## src/rtl/homomorphic_multiply_stream.sv

```systemverilog
// Streaming polynomial multiplier for ciphertext coefficient vectors.
// Two N-coefficient vectors arrive over a PARALLEL-lane valid/ready stream
// (A first, then B). The product mod 2^Q_WIDTH is computed PARALLEL output
// coefficients at a time, with N MAC cycles per output beat. Linear
// (2N-1 coefficients) or negacyclic mod x^N+1 (N coefficients) results leave
// on a backpressured PARALLEL-lane output stream.
//
// Ports:
//   clk_i        clock, rising edge
//   rst_i        synchronous reset, active-high
//   mode_i       0 = linear, 1 = negacyclic; sampled with the first A beat
//   in_valid_i   input beat valid
//   in_ready_o   input beat can be accepted (LOAD_A / LOAD_B only)
//   in_data_i    lane p = coefficient beat*PARALLEL + p
//   out_valid_o  output beat valid
//   out_ready_i  downstream accepts output beat
//   out_data_o   lane p = result coefficient k + p (0 beyond the product)
//   out_last_o   final beat of the product
//   busy_o       an operation is in progress
module homomorphic_multiply_stream #(
    parameter int unsigned N         = 4,
    parameter int unsigned PARALLEL  = 2,
    parameter int unsigned Q_WIDTH   = 10,
    parameter int unsigned IDX_WIDTH = 3
) (
    input  logic                          clk_i,
    input  logic                          rst_i,
    input  logic                          mode_i,
    input  logic                          in_valid_i,
    output logic                          in_ready_o,
    input  logic [PARALLEL*Q_WIDTH-1:0]   in_data_i,
    output logic                          out_valid_o,
    input  logic                          out_ready_i,
    output logic [PARALLEL*Q_WIDTH-1:0]   out_data_o,
    output logic                          out_last_o,
    output logic                          busy_o
);

    localparam int unsigned BEATS = N / PARALLEL;
    localparam int unsigned AW    = (N > 1) ? $clog2(N) : 1;
    localparam int unsigned DW    = PARALLEL * Q_WIDTH;

    typedef enum logic [1:0] {LOAD_A, LOAD_B, MAC, OUT} state_e;

    state_e                 state_q, state_d;
    logic [IDX_WIDTH-1:0]   beat_q, beat_d;
    logic [IDX_WIDTH-1:0]   i_q, i_d;
    logic [IDX_WIDTH-1:0]   k_q, k_d;
    logic                   mode_q, mode_d;
    logic [Q_WIDTH-1:0]     acc_q [PARALLEL];
    logic [Q_WIDTH-1:0]     acc_d [PARALLEL];
    logic [Q_WIDTH-1:0]     acc_next [PARALLEL];
    logic [DW-1:0]          out_data_q, out_data_d;
    logic                   out_valid_q, out_valid_d;
    logic                   out_last_q, out_last_d;
    logic                   in_ready_q, in_ready_d;
    logic                   busy_q, busy_d;

    logic [Q_WIDTH-1:0]     a_q [N];
    logic [Q_WIDTH-1:0]     b_q [N];

    logic                   in_hs;
    logic                   out_hs;

    assign in_hs  = in_valid_i & in_ready_q;
    assign out_hs = out_valid_q & out_ready_i;

    // Coefficient buffers: no reset needed, always fully rewritten before use.
    always_ff @(posedge clk_i) begin
        if (in_hs) begin
            for (int p = 0; p < int'(PARALLEL); p++) begin
                if (state_q == LOAD_A)
                    a_q[AW'(int'(beat_q) * int'(PARALLEL) + p)] <= in_data_i[p*Q_WIDTH +: Q_WIDTH];
                else
                    b_q[AW'(int'(beat_q) * int'(PARALLEL) + p)] <= in_data_i[p*Q_WIDTH +: Q_WIDTH];
            end
        end
    end

    // One MAC term per lane: coefficient c = k+p gets A[i]*B[c-i].
    // Negative c-i only contributes in negacyclic mode, wrapped and negated.
    always_comb begin : mac_terms
        int c;
        int d;
        logic [Q_WIDTH-1:0] prod;
        c    = 0;
        d    = 0;
        prod = '0;
        for (int p = 0; p < int'(PARALLEL); p++) begin
            c           = int'(k_q) + p;
            d           = c - int'(i_q);
            prod        = '0;
            acc_next[p] = acc_q[p];
            if (d >= 0 && d < int'(N)) begin
                prod        = a_q[AW'(i_q)] * b_q[AW'(d)];
                acc_next[p] = acc_q[p] + prod;
            end else if (mode_q && d < 0) begin
                prod        = a_q[AW'(i_q)] * b_q[AW'(d + int'(N))];
                acc_next[p] = acc_q[p] - prod;
            end
        end
    end

    // Next-state and registered-output logic.
    always_comb begin : next_state
        int l_len;
        state_d     = state_q;
        beat_d      = beat_q;
        i_d         = i_q;
        k_d         = k_q;
        mode_d      = mode_q;
        acc_d       = acc_q;
        out_data_d  = out_data_q;
        out_valid_d = out_valid_q;
        out_last_d  = out_last_q;
        l_len       = mode_q ? int'(N) : 2 * int'(N) - 1;

        case (state_q)
            LOAD_A: begin
                if (in_hs) begin
                    if (beat_q == '0)
                        mode_d = mode_i;
                    if (beat_q == IDX_WIDTH'(BEATS - 1)) begin
                        beat_d  = '0;
                        state_d = LOAD_B;
                    end else begin
                        beat_d = beat_q + IDX_WIDTH'(1);
                    end
                end
            end
            LOAD_B: begin
                if (in_hs) begin
                    if (beat_q == IDX_WIDTH'(BEATS - 1)) begin
                        beat_d  = '0;
                        i_d     = '0;
                        k_d     = '0;
                        for (int p = 0; p < int'(PARALLEL); p++)
                            acc_d[p] = '0;
                        state_d = MAC;
                    end else begin
                        beat_d = beat_q + IDX_WIDTH'(1);
                    end
                end
            end
            MAC: begin
                acc_d = acc_next;
                if (i_q == IDX_WIDTH'(N - 1)) begin
                    i_d         = '0;
                    state_d     = OUT;
                    out_valid_d = 1'b1;
                    out_last_d  = (int'(k_q) + int'(PARALLEL)) >= l_len;
                    // Lanes past the end of the product read as zero.
                    for (int p = 0; p < int'(PARALLEL); p++)
                        out_data_d[p*Q_WIDTH +: Q_WIDTH] =
                            ((int'(k_q) + p) < l_len) ? acc_next[p] : '0;
                end else begin
                    i_d = i_q + IDX_WIDTH'(1);
                end
            end
            OUT: begin
                if (out_hs) begin
                    out_valid_d = 1'b0;
                    out_last_d  = 1'b0;
                    if (out_last_q) begin
                        k_d     = '0;
                        state_d = LOAD_A;
                    end else begin
                        k_d     = k_q + IDX_WIDTH'(PARALLEL);
                        for (int p = 0; p < int'(PARALLEL); p++)
                            acc_d[p] = '0;
                        state_d = MAC;
                    end
                end
            end
            default: state_d = LOAD_A;
        endcase

        in_ready_d = (state_d == LOAD_A) || (state_d == LOAD_B);
        busy_d     = !((state_d == LOAD_A) && (beat_d == '0));
    end

    always_ff @(posedge clk_i) begin
        if (rst_i) begin
            state_q     <= LOAD_A;
            beat_q      <= '0;
            i_q         <= '0;
            k_q         <= '0;
            mode_q      <= 1'b0;
            for (int p = 0; p < int'(PARALLEL); p++)
                acc_q[p] <= '0;
            out_data_q  <= '0;
            out_valid_q <= 1'b0;
            out_last_q  <= 1'b0;
            in_ready_q  <= 1'b1;
            busy_q      <= 1'b0;
        end else begin
            state_q     <= state_d;
            beat_q      <= beat_d;
            i_q         <= i_d;
            k_q         <= k_d;
            mode_q      <= mode_d;
            acc_q       <= acc_d;
            out_data_q  <= out_data_d;
            out_valid_q <= out_valid_d;
            out_last_q  <= out_last_d;
            in_ready_q  <= in_ready_d;
            busy_q      <= busy_d;
        end
    end

    assign in_ready_o  = in_ready_q;
    assign out_valid_o = out_valid_q;
    assign out_data_o  = out_data_q;
    assign out_last_o  = out_last_q;
    assign busy_o      = busy_q;

endmodule

```

## config.mk

```make
export PLATFORM = asap7
export DESIGN_NAME = homomorphic_multiply_stream
export DESIGN_NICKNAME = d
export VERILOG_FILES = /design/src/rtl/homomorphic_multiply_stream.sv
export SDC_FILE = /design/constraint.sdc
export NUM_CORES = 1
export LEC_CHECK = 0
export BUFFER_PORTS_ARGS = -buffer_cell BUFx4_ASAP7_75t_R
export CAP_MARGIN = 5
export CORE_ASPECT_RATIO = 1.2
export CORE_MARGIN = 1
export CORE_UTILIZATION = 55
export CORNER = TC
export CTS_CLUSTER_SIZE = 20
export DETAILED_ROUTE_END_ITERATION = 10
export HOLD_SLACK_MARGIN = 12.0
export PLACE_DENSITY = 0.86
export SLEW_MARGIN = 5
export SYNTH_ARGS = -nofsm -noshare
export SYNTH_HDL_FRONTEND = slang
export SYNTH_SLANG_ARGS = --single-unit
export TNS_END_PERCENT = 10
```

## constraint.sdc

```tcl
# times in ps, capacitances in fF
create_clock -name clk_i -period 1450 [get_ports clk_i]
set_input_delay 145 -clock clk_i [delete_from_list [all_inputs] [get_ports clk_i]]
set_output_delay 145 -clock clk_i [all_outputs]
set_load 5 [all_outputs]
```

=== After elaboration in Yosys (flattened, before gate mapping) ===
Memories as Yosys holds them, arrays and structs flattened. A register that Yosys moved wholly into a read port is not among the register bits.
Index checks and enable logic that the tools add are counted.
Widths: inputs -> output; s select.

* Bitwise operators: 2
* Equal/unequal tests: 11
* Multipliers: 4
* Muxes and demuxes: 43
* Add/sub/neg operators: 14
* Reduce and logical (&&, ||, !) cells: 22
* $lt $le $gt $ge: 9

{| class="wikitable"
|+ Operators by type and width
! cell !! number
|-
| $mux 20 || 4
|-
| $mux 10 || 6
|-
| $pmux 20 s3 || 1
|-
| $mul 10x10->10 || 4
|-
| $mux 3 || 8
|-
| $add 10x10->10 || 2
|-
| $mux 2 || 10
|-
| $sub 10x10->10 || 2
|-
| $pmux 3 s2 || 2
|-
| $ne 2x2->1 const B || 5
|-
| $mux 1 || 9
|-
| $reduce_and 3->1 || 3
|-
| $pmux 2 s4 || 1
|-
| $add 2x1->2 const B || 3
|-
| $add 3x1->3 const B || 2
|-
| $logic_not 3->1 || 2
|-
| $reduce_bool 2->1 || 3
|-
| $ge 5x1->1 const B || 1
|-
| $logic_and 1x1->1 || 5
|-
| $lt 5x1->1 const B || 1
|-
| $lt 5x4->1 const B || 1
|-
| $reduce_and 5->1 || 1
|-
| $sub 4x3->5 || 1
|-
| $add 3x1->4 const B || 1
|-
| 22 further kinds || 27
|}

* Register bits: 56
* Memories: 2
* Logic and storage cells: 119
* Bits of input ports: 25
* Bits in writable memories: 80

{| class="wikitable"
|+ Memories
! name !! words !! width !! read ports !! clocked after Yosys merged registers in !! wr ports !! RTL line !! text
|-
| a_q || 4 || 10 || 1 || 1 || 2 || 59 || <nowiki>logic [Q_WIDTH-1:0] a_q [N];</nowiki>
|-
| b_q || 4 || 10 || 4 || 0 || 2 || 60 || <nowiki>logic [Q_WIDTH-1:0] b_q [N];</nowiki>
|}

=== Depth between registers and ports, before layout ===
Gate-level depths: netlist of run 1.
An unclocked memory read counts as a cell.

* Depth after elaboration: 9
* Gate-level depth with buffers: 33
* Depth with buffers taken out: 29

=== Worst setup path before layout of run 1 ===
Ideal clock, no wire load.

* Kind: register to register
* Start point: register i_q[0]
* End point: register out_data_q[9] (netlist: out_data_o[9])
* Data required time: 1,428.4 ps
* Arrival: 1,091.4 ps
* Setup time: 21.6 ps
* Slack: 337.0 ps
* Path buffers: 6
* Stages on the path, launching flop included: 26
* Path through: DFFHQNx1 -> BUFx2 -> BUFx2 -> BUFx2 -> FAx1 -> BUFx2 -> BUFx2 -> OA211x2 -> OR2x2 -> BUFx2 -> AND2x2 -> FAx1 -> INVx1 -> FAx1 -> INVx1 -> FAx1 -> FAx1 -> FAx1 -> MAJx2 -> MAJx2 -> XNOR2x2 -> XNOR2x2 -> AO21x1 -> AO21x1 -> OR3x1 -> AOI21x1

* Longest elaborated chain between the ends: 8

{| class="wikitable"
|+ RTL lines
! item !! RTL line !! text
|-
| start, declared || 47 || <nowiki>logic [IDX_WIDTH-1:0] i_q, i_d;</nowiki>
|-
| start signal, assigned || 199 || <nowiki>i_q <= i_d;</nowiki>
|-
| $sub 3x3->4 || 91 || <nowiki>d = c - int'(i_q);</nowiki>
|-
| $add 2x1->2 || 98 || <nowiki>prod = a_q[AW'(i_q)] * b_q[AW'(d + int'(N))];</nowiki>
|-
| $mem_v2 4x10 || -- ||
|-
| $mul 10x10->10 || 98 ||
|-
| $sub 10x10->10 || 99 || <nowiki>acc_next[p] = acc_q[p] - prod;</nowiki>
|-
| $mux 10 || 97 || <nowiki>end else if (mode_q && d < 0) begin</nowiki>
|-
| $mux 10 || 94 || <nowiki>if (d >= 0 && d < int'(N)) begin</nowiki>
|-
| $mux 10 || 155 || <nowiki>((int'(k_q) + p) < l_len) ? acc_next[p] : '0;</nowiki>
|-
| end signal, assigned || 203 || <nowiki>out_data_q <= out_data_d;</nowiki>
|-
| end, declared || 53 || <nowiki>logic [DW-1:0] out_data_q, out_data_d;</nowiki>
|}

Several ways; a longest one is shown, not always the timed one.
A chain may end at the register's enable or synchronous reset.

=== Worst setup path in the final report of run 1 ===
* Start point: register k_q[1]
* End point: register out_data_q[9] (netlist: out_data_o[9])

* Longest elaborated chain between the ends: 8

{| class="wikitable"
|+ RTL lines
! item !! RTL line !! text
|-
| start, declared || 48 || <nowiki>logic [IDX_WIDTH-1:0] k_q, k_d;</nowiki>
|-
| start signal, assigned || 200 || <nowiki>k_q <= k_d;</nowiki>
|-
| $sub 3x3->4 || 91 ||
|-
| $add 2x1->2 || 98 ||
|-
| $mem_v2 4x10 || -- ||
|-
| $mul 10x10->10 || 98 ||
|-
| $sub 10x10->10 || 99 ||
|-
| $mux 10 || 97 ||
|-
| $mux 10 || 94 ||
|-
| $mux 10 (*) || 155 ||
|}

Every way passes the cells marked *; elsewhere a longest branch is shown, timed or not.

==> metrics, run 1 <==
ys flop type=DFFHQNx1; CP endpoint kind=flop; Ports=49; RSZ-0062 raised after global routing=false; Worst path most repeated cell=FAx1; fin crit period=1132 ps; hold_ws=55.9 ps; Net count, final=1561; post-synthesis sequential area ratio=22.3%; setup total negative slack=0 ps; largest family of logic cells by synthesized area=simple AND/OR/NAND/NOR gates; Max Fclk=883 MHz; Final Core Density=58.8%; XOR/XNOR share of the synthesized area=13.1%; Tightest Pin Transition=242 ps; M2 Usage GRT=22.0%; status=finished clean; Post-Synthesis Net Count=1566; Worst-path clk slew=16 ps; Starting Density=56.0%; CP max stage delay=134 ps; Worst Path Arrival=1203 ps; final setup vio count=0; core area=319 um2; CTS tree=done; number of post-CTS setup repair buffers=0; die width=18.5 um; share of layout cells above drive strength 1=35.8%; H-tree Lvls=4; commonest non-fill, non-tap cell in the layout=INVx1; area grow syn2layout=4.97%; CP delay by family, top=adder cells; fin crit share=78.1%; ANT cells=0; drt first-iter violations=295; cts bufs inserted=17; Register Area=39.9 um2; crit path buf inv count=5; Compound-Gate Fraction of Synth Area=20.3%; most frequent cells in the layout=INVx1, AND2x2, DFFHQNx1; CP required=1521 ps; wirelength, routed=3300 um; Critical-path top delay cell=FAx1; post-synthesis simple-gate area fraction=22.9%; clk buf depth=2; routability cong.=0.613; CP startpoint kind=flop; fraction of registers with async set/reset=0%; vias in the first global route=11253; via count=11690; Multi-input gate area=125 um2; Filler Cells Inserted=1539; number of synthesized register bits=137; hold crit path type=reg -> reg; die height=21.8 um; clk sinks=137; clk_skew=7.19 ps; CTS root buf=BUFx4; Via density=7.34; M3 Resource Use GR=22.5%; global-route wire length before repair=5380 um; drt drc=0; max-cap violation count=0; # rows=72; M4 Usage GRT=1.86%; remaining global-route overflow=0; Gate Count Post-Synth=1442; Crit Path Category=reg -> reg; synth unique cells=40; yosys warns=1; largest net degree at the start of global routing=43; Die ar.=402 um2; hold buffer count at cts=0; max-slew violations=0; grt peak-use layer=M3; Crit Path Max Fanout=33; ANT nets after route=0; DR pass1 iterations=4; Mean Syn Cell Area=0.124 um2; Total GRT Usage=10.1%; final hold vios=0; Clock Latency Late Sink=88 ps; per-cell routed wire length=2.07 um; post-synthesis adder-cell area fraction=13.4%; Port Buffer Count=48; cts repair resizes=0; relative slew slack=24.5%; Netlist Area Pre-Place=179 um2; post-DP HPWL=2640 um
final timing paths:
| kind | depth (start not counted) | startpoint | to | slack, ps |
|---|---|---|---|---|
| worst max-delay path | 25 | k_q[1] | out_data_o[9] | 318 |
| worst min-delay path | 1 | b_q[0][8] | b_q[0][8] | 56 |
| worst max register to register | 25 | k_q[1] | out_data_o[9] | 318 |
| worst min register to register | 1 | b_q[0][8] | b_q[0][8] | 56 |
cells in the mapped netlist, types with 2 or more instances:
library cell	count	area [um2]
DFFHQNx1	137	39.9
BUFx2	68	4.96
NOR2x1	115	10.1
OA211x2	27	3.15
AND5x1	2	0.233
AO211x2	18	4.20
XOR2x2	33	5.29
AO32x1	3	0.350
OR2x2	38	3.32
OR3x1	21	1.84
AOI21x1	20	2.33
AND2x2	139	12.2
INVx1	189	8.27
XNOR2x1	4	0.700
OA22x2	8	1.17
FAx1	99	20.2
NAND2x1	123	10.8
BUFx4f	2	0.233
OAI21x1	8	0.933
AO221x1	4	0.583
AOI211x1	9	1.57
AOI221x1	3	0.612
AO22x1	12	1.57
OAI22x1	32	4.67
AO21x1	109	9.54
OA21x2	30	3.06
AND3x1	18	1.57
MAJx2	28	3.67
OR4x1	5	0.510
AOI22x1	13	1.90
AND4x1	3	0.306
XNOR2x2	109	17.5
BUFx6f	3	0.437
BUFx3	4	0.350
worst register-to-register path, stage delays in order, from the launching register on:
cell and delay [ps]:
DFFHQNx1 81, INVx1 45, FAx1 69, BUFx3 54, NAND2x1 30, OA211x2 42, OR2x2 41, AND2x2 33
FAx1 65, NOR2x1 31, FAx1 99, FAx1 135, FAx1 61, INVx1 24, FAx1 28, INVx1 18
FAx1 23, INVx1 21, FAx1 29, XNOR2x2 44, XNOR2x2 26, XNOR2x2 29, NOR2x1 11, AO21x1 32
OR3x1 34, AOI21x1 14
flip-flops by register name (all words and copies together), names as in the netlist, named ones only:
signal,cells
a_q,40
b_q,40
acc_q,20
out_data_o,20
beat_q,3
i_q,3
k_q,2
state_q,2
busy_o,1
in_ready_o,1
mode_q,1
out_last_o,1
out_valid_o,1
layer usage:
layer,up-vias,wire length (um)
M1,4380,-
M2,6562,1100
M3,650,1780
M4,88,323
M5,5,83
M6,5,1
M7,-,6
area by class of cell:
| type | instances | area share [%] |
|---|---|---|
| repair buffers | 53 | 2.84 |
| inverters | 190 | 4.44 |
| clock inverters | 11 | 0.668 |
| clock buffers | 20 | 2.17 |
| well taps | 144 | 2.24 |
| multi-input cells | 1038 | 66.4 |
| flip-flops and latches | 137 | 21.3 |
logic make-up after synthesis:
| kind of cell | Yosys count |
|---|---|
| XOR/XNOR | 146 |
| buffers and inverters | 267 |
| AND/OR/NAND/NOR | 465 |
| adder cells (fa/ha/maj) | 127 |
| flip-flops | 137 |
| AO/OA/AOI/OAI | 300 |
per-stage QoR:
| stage | cells | worst slack (ps) | cell area (um2) |
|---|---|---|---|
| 2_1_floorplan | 1442 | 337 | 179 |
| 6_report | 1593 | 318 | 188 |
| 5_1_grt | 1593 | 281 | 188 |
| 4_1_cts | 1593 | 319 | 188 |
| 3_5_place_dp | 1562 | 331 | 182 |
| 3_3_place_gp | 1562 | 363 | 182 |
Power of run 1 is left out: the tool's default activity adds up to more than one toggle a clock period on the data nets, which glitch-free logic cannot reach.
==> run 2: changes to the inputs <==
- PLACE_DENSITY: 0.86 -> 0.89
- clock period: 1450 -> 930 ps (I/O delays scaled with it)
==> run 2 against run 1 <==
Effect of this change: the run now ends with negative setup slack unresolved; register-to-register slack got worse by 340 ps; clock-buffer cell count rose by 2; die area did not move; hold slack got worse by 19 ps; global-route usage rose by 0.43 points; worst setup slack got worse by 340 ps; critical path type unchanged.
==> metrics, run 2 (same netlist as run 1, synthesis figures left out) <==
ANT cells=0 (unchanged); share of layout cells above drive strength 1=38.6% (was 35.8%); Total GRT Usage=10.5% (was 10.1%); Multi-input gate area=125 um2 (about the same); hold_ws=36.9 ps (was 55.9 ps); M2 WL=1130 um (was 1100 um); Die ar.=402 um2 (unchanged); H-tree Lvls=4 (unchanged); drt drc=0 (unchanged); routability cong.=0.598 (was 0.613); CTS tree=done (unchanged); # rows=72 (unchanged); area grow syn2layout=8.91% (was 4.97%); Starting Density=56.0% (unchanged); clk buf depth=2 (unchanged); Via density=7.20 (was 7.34); setup total negative slack=-67.1 ps (was 0 ps); Placed Area=187 um2 (was 182 um2); largest net degree at the start of global routing=43 (unchanged); CP required=997 ps (was 1521 ps); max-cap violation count=0 (unchanged); ANT nets after route=0 (unchanged); Filler Cells Inserted=1376 (was 1539); status=finished with violations (was finished clean); max-slew violations=0 (unchanged); global-route wire length before repair=5570 um (was 5380 um); clk_skew=10.1 ps (was 7.19 ps); final setup vio count=5 (was 0); Worst-path clk slew=16 ps (about the same); hold crit path type=in -> reg (was reg -> reg); RSZ-0062 raised after global routing=true (was false); setup ws final=-21.5 ps (was 318 ps); Clock Latency Late Sink=89 ps (was 88 ps); wirelength, routed=3450 um (was 3300 um); drt first-iter violations=259 (was 295); WL M3=1930 um (was 1780 um); CP endpoint kind=flop (unchanged); core area=319 um2 (unchanged); most frequent cells in the layout=INVx1, DFFHQNx1, AND2x2 (was INVx1, AND2x2, DFFHQNx1); die width=18.5 um (unchanged); failing checks=negative setup slack; die height=21.8 um (unchanged); commonest non-fill, non-tap cell in the layout=INVx1 (unchanged); Port Buffer Count=48 (unchanged); Crit Path Category=reg -> reg (unchanged); Register Area=39.9 um2 (unchanged); Net count, final=1622 (was 1561); Post-Layout Inst Area=195 um2 (was 188 um2); cts bufs inserted=17 (unchanged); Ports=49 (unchanged); CTS root buf=BUFx4 (unchanged); clk sinks=137 (unchanged); WL M4=303 um (was 323 um); Worst Path Arrival=1019 ps (was 1203 ps); top flop regs=a_q x40, b_q x40 (unchanged); Max Fclk=1050 MHz (was 883 MHz); remaining global-route overflow=0 (unchanged); relative slew slack=33.5% (was 24.5%); fin crit share=102% (was 78.1%); Crit Path Max Fanout=7 (was 33); via count=11922 (was 11690); DR pass1 iterations=4 (unchanged); final hold vios=0 (unchanged); fin crit period=952 ps (was 1132 ps); vias in the first global route=11371 (was 11253); hold buffer count at cts=0 (unchanged); post-DP HPWL=2730 um (was 2640 um); per-cell routed wire length=2.08 um (was 2.07 um); CP startpoint kind=flop (unchanged); Tightest Pin Transition=213 ps (was 242 ps)
run 2: cell count changes in the layout (fill, tap and decap cells not counted), sizes merged:
cell / delta
INV: -2
BUF: +63
CKINVDC: +1
run 2: worst max-delay path, cell delays in order (launching register included):
cell      delay (ps)
DFFHQNx1          57
INVx2             15
FAx1              54
BUFx3             29
BUFx12f           21
NAND2x1            8
OA211x2           37
OR2x2             34
AND2x2            29
FAx1              54
INVx1             23
FAx1              28
INVx1             20
FAx1              96
FAx1              61
BUFx3             32
FAx1              89
MAJx2             48
MAJx2             30
XNOR2x2           32
XNOR2x2           35
AO21x1            20
AO21x1            26
OR3x1             34
AOI21x1           13
run 2: repair_timing:
item / 4_1_cts / 5_1_grt
setup buffers: 6 / 1
gates resized for setup: 8 / 0
setup endpoints to repair: 6 / 8
pin swaps: 24 / 6
gates cloned: 1 / 0
run 2: worst paths after layout:
| path | from | to | slack [ps] | depth (start not counted) |
|---|---|---|---|---|
| setup reg to reg | k_q[1] | out_data_o[9] | -22 | 24 |
| hold reg to reg | b_q[0][8] | b_q[0][8] | 59 | 1 |
| hold / removal | in_data_i[1] | b_q[0][1] | 37 | 3 |
| setup / recovery | k_q[1] | out_data_o[9] | -22 | 24 |
run 2: final cells by class:
cell class                 count  area share (%)
clock inverter                10           0.786
inverter                     190            4.29
tap                          144            2.16
multi-input combinational   1038            64.1
clock buffer                  22            2.50
timing repair buffer         114            5.67
sequential                   137            20.5
run 2: metal layers:
layer | global-route usage [%] | vias to the layer above | share of wire, %
M1 | - | 4505 | -
M2 | 22.2 | 6677 | 33
M3 | 24.0 | 669 | 56
M4 | 2.16 | 71 | 8.8
M5 | 2.36 | 0 | 2.3
M6 | 0 | 0 | 0
M7 | 0 | - | 0
run 2: metrics by stage:
| stage | utilization (%) | setup WS [ps] | cells |
|---|---|---|---|
| floorplan | - | -115 | 1442 |
| global placement | 58.7 | -18.7 | 1615 |
| detailed placement | 58.7 | -27.8 | 1615 |
| CTS | 61.0 | -20.0 | 1654 |
| global route | 61.0 | -55.3 | 1655 |
| finish | 61.0 | -21.5 | 1655 |
Power of run 2 is left out for the same reason.
==> run 3: changes to the inputs <==
- CORE_MARGIN: 1 -> 1.2
==> run 3 against run 2 <==
Effect of this change: the flow still finishes with violations (negative setup slack); non-clock buffer count increased by 16; core utilization increased by 0.37 points; register-to-register slack worse by 3 ps.
==> metrics, run 3 (same netlist as run 1, synthesis figures left out) <==
Filler Cells Inserted=1429 (was 1376); vias in the first global route=11816 (was 11371); post-route insts no fill=1670 (was 1655); clk_skew=9.06 ps (was 10.1 ps); Register Area=39.9 um2 (unchanged); R2R depth=31 (was 24); CP required=998 ps (was 997 ps); crit path buf inv count=11 (was 6); top flop regs=a_q x40, b_q x40 (unchanged); CTS tree=done (unchanged); CP startpoint kind=flop (unchanged); Via density=7.21 (was 7.20); Clock Latency Late Sink=89 ps (about the same); Max Fclk=1050 MHz (about the same); Post-Layout Inst Area=196 um2 (was 195 um2); clk sinks=137 (unchanged); CP delay by family, top=adder cells (unchanged); remaining global-route overflow=0 (unchanged); RSZ-0062 raised after global routing=true (unchanged); Crit Path Category=reg -> reg (unchanged); Crit Path Max Fanout=8 (was 7); area grow syn2layout=9.58% (was 8.91%); share of layout cells above drive strength 1=39.3% (was 38.6%); # rows=72 (unchanged); largest net degree at the start of global routing=43 (unchanged); Multi-input gate area=125 um2 (about the same); setup ws final=-24.6 ps (was -21.5 ps); worst setup path start=k_q[1] (unchanged); Ports=49 (unchanged); Port Buffer Count=48 (unchanged); ANT cells=0 (unchanged); per-cell routed wire length=2.08 um (about the same); fin crit share=103% (was 102%); CP max stage delay=58 ps (was 96 ps); CP endpoint kind=flop (unchanged); wirelength, routed=3470 um (was 3450 um); Critical Path Stages=31 (was 24); Critical-path top delay cell=FAx1 (unchanged); Total GRT Usage=10.2% (was 10.5%); Final Core Density=61.4% (was 61.0%); status=finished with violations (unchanged); Inst Count DP=1620 (was 1615); Worst-path clk slew=17 ps (was 16 ps); H-tree Lvls=4 (unchanged); most frequent cells in the layout=INVx1, DFFHQNx1, AND2x2 (unchanged); failing checks=negative setup slack (unchanged); Starting Density=56.0% (unchanged); fin crit period=955 ps (was 952 ps); global-route wire length before repair=5660 um (was 5570 um); hold buffer count at cts=0 (unchanged); via count=12049 (was 11922); post-DP HPWL=2730 um (about the same); setup total negative slack=-46.3 ps (was -67.1 ps); final hold vios=0 (unchanged); Worst path most repeated cell=FAx1 (unchanged); flop-to-flop setup slack=-25 ps (was -22 ps); Tightest Pin Transition=209 ps (was 213 ps); FF-to-FF Start=k_q[1] (unchanged); drt drc=0 (unchanged); hold crit path type=in -> reg (unchanged); R2R Path End=out_data_o[9] (unchanged); Net count, final=1638 (was 1622); relative slew slack=34.7% (was 33.5%); CTS root buf=BUFx4 (unchanged); die height=22.2 um (was 21.8 um); cts bufs inserted=17 (unchanged); Placed Area=188 um2 (was 187 um2); ANT nets after route=0 (unchanged); clk buf depth=2 (unchanged); CP endpoint=out_data_o[9] (unchanged); final setup vio count=4 (was 5); Die ar.=418 um2 (was 402 um2); DR pass1 iterations=4 (unchanged); max-cap violation count=0 (unchanged); drt first-iter violations=323 (was 259); routability cong.=0.609 (was 0.598); Worst Path Arrival=1022 ps (was 1019 ps); die width=18.9 um (was 18.5 um); core area=319 um2 (unchanged); commonest non-fill, non-tap cell in the layout=INVx1 (unchanged); max-slew violations=0 (unchanged)
-- run 3: area by class of cell --
cell class	instances	share of cell area, %
inverters	190	4.27
flip-flops and latches	137	20.4
repair buffers	130	6.46
clock inverters	9	0.551
multi-input cells	1038	63.7
well taps	144	2.14
clock buffers	22	2.53
-- run 3: layer usage --
layer  vias up  routed length [um]  track usage (%)
M7           -                   0                0
M6           0                   0                0
M5           0                  74             2.25
M4          73                 313             1.93
M3         669                1940             23.6
M2        6770                1150             21.1
M1        4537                   -                -
-- run 3: through the flow --
| step | worst slack, ps | hold WS (ps) |
|---|---|---|
| 2_1_floorplan | -115 | 53.7 |
| 3_3_place_gp | -9.26 | 55.3 |
| 3_5_place_dp | -32.3 | 56.5 |
| 4_1_cts | -11.4 | 33.9 |
| 5_1_grt | -59.2 | 31.6 |
| 6_report | -24.6 | 34.6 |
-- run 3: how the worst min path moves through the flow --
stage / from / end / slack [ps] / depth (start not counted)
2_1_floorplan: b_q[0][8] / b_q[0][8] / 54 / 1
3_3_place_gp: b_q[0][8] / b_q[0][8] / 55 / 1
3_5_place_dp: b_q[0][8] / b_q[0][8] / 57 / 1
4_1_cts: in_data_i[11] / b_q[3][1] / 34 / 2
5_1_grt: in_data_i[9] / a_q[2][9] / 32 / 2
6_report: in_data_i[11] / b_q[3][1] / 35 / 2
-- run 3: repair_timing --
item / CTS / global route
cloned: 1 / 0
endpoints found under the hold margin: 0 / 0
pin swaps: 18 / 20
setup buffers: 15 / 3
setup endpoints to repair: 6 / 6
resized for setup: 3 / 7
Power of run 3 is left out for the same reason.
